<file path="config.mk">
export PLATFORM = ihp-sg13g2
export DESIGN_NAME = d_mem_arbiter
export DESIGN_NICKNAME = d
export VERILOG_FILES = /design/src/rtl/d_mem_arb_pkg.sv /design/src/rtl/d_mem_rr_arb.sv /design/src/rtl/d_mem_arbiter.sv
export SDC_FILE = /design/constraint.sdc
export NUM_CORES = 1
export LEC_CHECK = 0
export ABC_AREA = 1
export CAP_MARGIN = 40
export CORE_ASPECT_RATIO = 1.1
export CORE_MARGIN = 22
export CORE_UTILIZATION = 62
export CTS_BUF_LIST = sg13g2_buf_2 sg13g2_buf_4 sg13g2_buf_8
export CTS_CLUSTER_DIAMETER = 50
export CTS_CLUSTER_SIZE = 7
export DETAILED_ROUTE_END_ITERATION = 12
export DONT_BUFFER_PORTS = 1
export GPL_TIMING_DRIVEN = 0
export PLACE_DENSITY = 0.77
export SETUP_SLACK_MARGIN = 0.3
export SLEW_MARGIN = 25
export SYNTH_ARGS = -nofsm -noshare
export SYNTH_HDL_FRONTEND = slang
export SYNTH_HIERARCHICAL = 1
export SYNTH_SLANG_ARGS = --single-unit
</file>
<file path="constraint.sdc">
create_clock -name clk -period 2.13 [get_ports clk]
set_input_delay 0.3195 -clock clk [delete_from_list [all_inputs] [get_ports clk]]
set_output_delay 0.3195 -clock clk [all_outputs]
set_load 0.02 [all_outputs]
</file>
<file path="src/rtl/d_mem_arb_pkg.sv">
// Shared constants, request payload and strobe-legality helper for the data memory arbiter.
package d_mem_arb_pkg;

    localparam int unsigned NUM_PORTS      = 2;
    localparam int unsigned PORT_CORE      = 0;
    localparam int unsigned PORT_LOADER    = 1;
    localparam int unsigned REQ_ADDR_W     = 32;
    localparam int unsigned REQ_DATA_W     = 32;
    localparam int unsigned STRB_W         = REQ_DATA_W / 8;
    localparam int unsigned NUM_LEGAL_STRB = 7;

    // Byte, aligned halfword and full word store patterns.
    localparam logic [STRB_W-1:0] LEGAL_STRB [NUM_LEGAL_STRB] = '{
        4'b0001, 4'b0010, 4'b0100, 4'b1000, 4'b0011, 4'b1100, 4'b1111
    };

    typedef struct packed {
        logic                  write;
        logic [STRB_W-1:0]     wstrb;
        logic [REQ_ADDR_W-1:0] addr;
        logic [REQ_DATA_W-1:0] wdata;
    } mem_req_t;

    typedef enum logic {
        FAV_CORE   = 1'b0,
        FAV_LOADER = 1'b1
    } rr_state_e;

    function automatic logic strb_legal(input logic [STRB_W-1:0] strb);
        logic hit;
        hit = 1'b0;
        for (int unsigned i = 0; i < NUM_LEGAL_STRB; i++) begin
            if (strb == LEGAL_STRB[i]) begin
                hit = 1'b1;
            end
        end
        return hit;
    endfunction

endpackage

</file>
<file path="src/rtl/d_mem_rr_arb.sv">
// Two-way round-robin grant; the favoured port flips to the other side on every accept.
module d_mem_rr_arb
    import d_mem_arb_pkg::*;
(
    input  logic       clk,
    input  logic       rst,
    input  logic [1:0] valid,
    output logic [1:0] grant_c
);

    rr_state_e state;
    rr_state_e state_next;

    always_ff @(posedge clk) begin
        if (rst) begin
            state <= FAV_CORE;
        end else begin
            state <= state_next;
        end
    end

    // Grant is suppressed during reset so nothing can be accepted.
    always_comb begin
        grant_c    = 2'b00;
        state_next = state;
        if (!rst) begin
            case (valid)
                2'b01:   grant_c = 2'b01;
                2'b10:   grant_c = 2'b10;
                2'b11:   grant_c = (state == FAV_CORE) ? 2'b01 : 2'b10;
                default: grant_c = 2'b00;
            endcase
        end
        if (grant_c[PORT_CORE]) begin
            state_next = FAV_LOADER;
        end else if (grant_c[PORT_LOADER]) begin
            state_next = FAV_CORE;
        end
    end

endmodule

</file>
<file path="src/rtl/d_mem_arbiter.sv">
// Data memory arbiter: core LSU (port 0) and boot/debug loader (port 1) share one memory port.
// Optional performance counters are enabled with the D_MEM_ARB_PERF_EN macro.
module d_mem_arbiter
    import d_mem_arb_pkg::*;
#(
    parameter int unsigned ADDR_W = REQ_ADDR_W,
    parameter int unsigned DATA_W = REQ_DATA_W
) (
    input  logic                          clk,
    input  logic                          rst,
    input  logic [1:0]                    req_valid,
    output logic [1:0]                    req_ready,
    input  logic [1:0]                    req_write,
    input  logic [1:0][DATA_W/8-1:0]      req_wstrb,
    input  logic [1:0][ADDR_W-1:0]        req_addr,
    input  logic [1:0][DATA_W-1:0]        req_wdata,
    output logic [1:0]                    rsp_valid,
    output logic [DATA_W-1:0]             rsp_rdata,
    output logic                          rsp_err,
    input  logic [ADDR_W-1:0]             bound_base,
    input  logic [ADDR_W-1:0]             bound_limit,
    output logic                          mem_enable,
    output logic                          mem_read,
    output logic [DATA_W/8-1:0]           mem_wstrb,
    output logic [ADDR_W-1:0]             mem_addr,
    output logic [DATA_W-1:0]             mem_wdata,
    input  logic [DATA_W-1:0]             mem_rdata
`ifdef D_MEM_ARB_PERF_EN
    ,
    output logic [31:0]                   perf_grant0,
    output logic [31:0]                   perf_grant1,
    output logic [31:0]                   perf_conflict,
    output logic [31:0]                   perf_err
`endif
);

    localparam int unsigned MEM_STRB_W = DATA_W / 8;

    logic [1:0]  grant;
    mem_req_t    req_pkt [NUM_PORTS];
    mem_req_t    sel_req;
    logic        sel_port;
    logic        accept;
    logic        in_bounds;
    logic        legal;
    logic        ok;
    logic [ADDR_W-1:0] sel_addr;

    logic        pend_valid;
    logic        pend_port;
    logic        pend_err;
    logic        pend_read;
    logic        rsp_live;

    d_mem_rr_arb u_rr_arb (
        .clk     (clk),
        .rst     (rst),
        .valid   (req_valid),
        .grant_c (grant)
    );

    always_comb begin
        for (int i = 0; i < NUM_PORTS; i++) begin
            req_pkt[i] = '{
                write: req_write[i],
                wstrb: STRB_W'(req_wstrb[i]),
                addr:  REQ_ADDR_W'(req_addr[i]),
                wdata: REQ_DATA_W'(req_wdata[i])
            };
        end
    end

    // Window and strobe checks apply only to the request actually granted this cycle.
    always_comb begin
        sel_port  = grant[PORT_LOADER];
        sel_req   = req_pkt[sel_port];
        sel_addr  = ADDR_W'(sel_req.addr);
        accept    = |grant;
        in_bounds = (sel_addr >= bound_base) && (sel_addr <= bound_limit);
        legal     = !sel_req.write || strb_legal(sel_req.wstrb);
        ok        = in_bounds && legal;
    end

    assign req_ready = grant;

    always_comb begin
        mem_enable = accept && ok;
        mem_read   = !sel_req.write;
        mem_addr   = sel_addr;
        mem_wdata  = DATA_W'(sel_req.wdata);
        mem_wstrb  = mem_enable ? MEM_STRB_W'(sel_req.wstrb) : '0;
    end

    always_ff @(posedge clk) begin
        if (rst) begin
            pend_valid <= 1'b0;
            pend_port  <= 1'b0;
            pend_err   <= 1'b0;
            pend_read  <= 1'b0;
        end else begin
            pend_valid <= accept;
            pend_port  <= sel_port;
            pend_err   <= !ok;
            pend_read  <= !sel_req.write;
        end
    end

    // Gating with rst drops a response that was pending when reset rose.
    always_comb begin
        rsp_live  = pend_valid && !rst;
        rsp_valid = rsp_live ? (pend_port ? 2'b10 : 2'b01) : 2'b00;
        rsp_err   = rsp_live && pend_err;
        rsp_rdata = (rsp_live && !pend_err && pend_read) ? mem_rdata : '0;
    end

`ifdef D_MEM_ARB_PERF_EN
    always_ff @(posedge clk) begin
        if (rst) begin
            perf_grant0   <= '0;
            perf_grant1   <= '0;
            perf_conflict <= '0;
            perf_err      <= '0;
        end else begin
            if (grant[PORT_CORE]) begin
                perf_grant0 <= perf_grant0 + 32'd1;
            end
            if (grant[PORT_LOADER]) begin
                perf_grant1 <= perf_grant1 + 32'd1;
            end
            if (&req_valid) begin
                perf_conflict <= perf_conflict + 32'd1;
            end
            if (accept && !ok) begin
                perf_err <= perf_err + 32'd1;
            end
        end
    end
`else
    // Default build: no performance counters are instantiated.
`endif

endmodule

</file>
==> metrics.md <==
| Metric | Value |
|---|---|
| Power per cell area | roughly 130 nW/µm² |
| Metal4 WL | 1460 µm |
| Remaining global-route overflow | 0 |
| Worst-Margin Slew | 444 ps |
| Logic pwr share | 69.7% |
| Most common cell in the netlist | inv_1 |
| Net Sw Frac | ~45% |
| Yosys warns | 4 |
| Final Hold Viols | 0 |
| Routability cong. | 0.717 |
| Global Route Usage Sum | 14.2% |
| Die area | 17700 µm² |
| CTS Buffer Depth | 2 |
| # diodes | 0 |
| Cells taking the most area after synthesis | mux2_1 (13%), nand2_1 (13%), inv_1 (12%) |
| Hpwl dp | 17400 µm |
| Area after DPL | 5020 µm² |
| Internal Power | 0.395 mW |
| Crit path DAT | ~2600 ps |
| Post-synth top flop | dfrbpq_1 |
| Post-synth top cells | inv_1 (110), nand2_1 (87), nor2_1 (54), nor2b_1 (43), mux2_1 (35) |
| Slew Limit Headroom | 82.3% |
| Clk_skew | around 2.2 ps |
| Fmax | between 0.3 and 0.4 GHz |
| Critical Path RT | 1810 ps |
| CP max-delay cell | o21ai_1 |
| Crit-path max FO | 6 |
| DRC | 0 |
| Final wirelength | 20300 µm |
| Max Cap Viol | 0 |
| Max-slew violations | 0 |
| Metal3 Routed Length | 8680 µm |
| Clock buffer count from CTS | 3 |
| Crit end category | output port |
| TritonRoute pass-1 iters | 4 |
| Initial antenna violation count | 0 |
| Wl on Metal2 | 10200 µm |
| Clock power share | about 11% |
| Final setup fails | 6 |
| Initial core utilization | between 60% and 70% |
| Max IR drop VDD | 1.20 mV |
| Wire per inst | 35.4 µm |
| Global-route wire length before repair | ~27000 µm |
| Root Buffer | buf_4 |
| Die height | 137 µm |
| Max-fanout violation count | 0 |
| TNS Setup | -4210 ps |
| Total Power | 0.714 mW |
| Sequential-to-total area share from yosys stat | 5.00% |
| CTS tree | built |
| Crit Path Class | input pin to output port |
| Synthesis-stage register bit count | 5 |
| Number of vias per cell | about 6.2 |
| Crit start category | input pin |
| Vias in the first global route | 3155 |
| Fill cells | 403 |
| Share of the synthesized area in the top cell type | 13.0% |
| Input/output buffers | 0 |
| Final setup margin | -796 ps |
| N_taps | 0 |
| Routed Antenna Nets | 0 |
| # IOs | ~350 |
| Core area | 7660 µm² |
| Yosys cell types | 33 |
| Outcome | finished, violations left |
| Largest area contributor in the netlist | mux2_1 |
| Clock slew at reported path FFs | 30 ps |
| P_sw | 0.319 mW |
| Area of the mapped netlist | 4900 µm² |
| Worst Hold Class | input pin to flip-flop |
| Fin area | around 5600 µm² |
| Crit path largest cell delay | 220 ps |
| Finished Core Util | 73.6% |
| Detailed-route via count | 3556 |
| Violated checks | setup timing |
| Nets | 812 |
| Hold Slack | 208 ps |
| Syn Inst Count | 525 |
| Clock sink total | 5 |
| Minimum clock period | 2930 ps |
| RSZ-0062 raised after global routing | yes |
| Fin crit share | 137% |
| Reg power frac | 19.1% |
| Initial DRC count | 280 |
| Leak Pwr | 162 nW |
| Layout cell share with drive strength beyond 1 | 17.1% |
| Die W | 129 µm |
| P&R area growth vs syn | 15.1% |
| # rows | 24 |
| # H-tree levels | 1 |
| Pin count of the biggest net entering global routing | 11 |
| Worst-skew pair later-pin latency | 160 ps |
| Mean post-synth cell area | 9.34 µm² |
placed cells by master (no fill, tap or decap), types with 2 or more instances in the layout:
| cell type | netlist | routed |
|---|---|---|
| mux2_1 | 35 | 3 |
| inv_4 | 2 | 2 |
| buf_1 | 12 | 34 |
| nand2b_1 | 25 | 24 |
| a22oi_1 | 21 | 21 |
| nand4_1 | 5 | 5 |
| nor3_2 | 3 | 3 |
| nor2b_2 | 1 | 5 |
| nor2_2 | 2 | 2 |
| nand3b_1 | 2 | 2 |
| a221oi_1 | 2 | 2 |
| inv_1 | 110 | 105 |
| and3_1 | 2 | 2 |
| buf_2 | 0 | 9 |
| nor3_1 | 15 | 15 |
| dfrbpq_1 | 5 | 4 |
| mux2_2 | 0 | 32 |
| buf_8 | 1 | 4 |
| nor4_2 | 1 | 3 |
| nand3_1 | 12 | 12 |
| xnor2_1 | 3 | 3 |
| nand2_1 | 87 | 86 |
| nor4_1 | 4 | 2 |
| tiehi | 2 | 5 |
| a21oi_1 | 23 | 20 |
| inv_2 | 3 | 9 |
| buf_16 | 3 | 7 |
| nor2_1 | 54 | 54 |
| nand2_2 | 4 | 5 |
| nor2b_1 | 43 | 39 |
| buf_4 | 3 | 9 |
| and2_1 | 4 | 4 |
| a21oi_2 | 3 | 6 |
| o21ai_1 | 32 | 32 |
area by class of cell:
cell class	instances	area, µm²	area share, %
sequential	5	247	4.37
multi-input combinational	384	3830	67.9
clock inverter	1	5.44	0.0965
buffer	19	336	5.95
clock buffer	3	43.5	0.772
inverter	115	653	11.6
timing repair buffer	41	492	8.71
tie	5	36.3	0.643
through the flow:
step	cells	setup WS, ps
6_report	573	-796
5_1_grt	573	-923
4_1_cts	566	-728
3_5_place_dp	539	-1460
3_3_place_gp	528	-625
2_1_floorplan	528	-264
cells by family after synthesis:
kind of cell | count (synthesis) | synth area share (%)
other | 2 | 0.296
flip-flops | 5 | 5.00
AND/OR/NAND/NOR | 264 | 45.3
buffers and inverters | 134 | 19.0
multiplexers | 35 | 13.0
XOR/XNOR | 3 | 0.888
AO/OA/AOI/OAI | 82 | 16.6
routing by layer:
| layer | track usage, % | share of wire (%) | vias to the layer above |
|---|---|---|---|
| Metal1 | - | - | 1745 |
| Metal2 | 36.6 | 50 | 1608 |
| Metal3 | 20.5 | 43 | 201 |
| Metal4 | 1.32 | 7.2 | 2 |
| Metal5 | 0.0418 | 0.059 | - |
power groups by stage:
stage / clock network [mW] / logic [mW] / registers (mW)
5_1_grt: 0.0880 / 0.537 / 0.137
3_5_place_dp: 0 / 0.432 / 0.137
6_report: 0.0798 / 0.497 / 0.136
2_1_floorplan: 0 / 0.359 / 0.137
4_1_cts: 0.0805 / 0.479 / 0.136
3_3_place_gp: 0 / 0.416 / 0.137
sequential cells by signal (all words and copies together), names as in the netlist:
name,count
pend_err,1
pend_port,1
pend_read,1
pend_valid,1
u_rr_arb/state,1
critical path: cells and delay by family:
kind                   cells  cell delay [ps]
and+or+nand+nor            7              520
AOI/OAI and AO/OA          4              550
buffers and inverters     17             1180
worst paths after layout:
kind	from	end	slack, ps	depth (start not counted)
setup / recovery	rst	mem_wstrb[2]	-800	28
setup reg to reg	u_rr_arb/state$_SDFFE_PP0P_	pend_err$_SDFF_PP0_	-290	26
hold / removal	rst	pend_err$_SDFF_PP0_	210	1
hold reg to reg	u_rr_arb/state$_SDFFE_PP0P_	u_rr_arb/state$_SDFFE_PP0P_	420	3
timing repair:
action / 4_1_cts / 5_1_grt
resized for setup: 68 / 14
pin swaps: 12 / 9
hold buffers: 0 / 0
setup buffers: 23 / 4
setup endpoints to repair: 68 / 42
(Power assumes the default switching activity.)
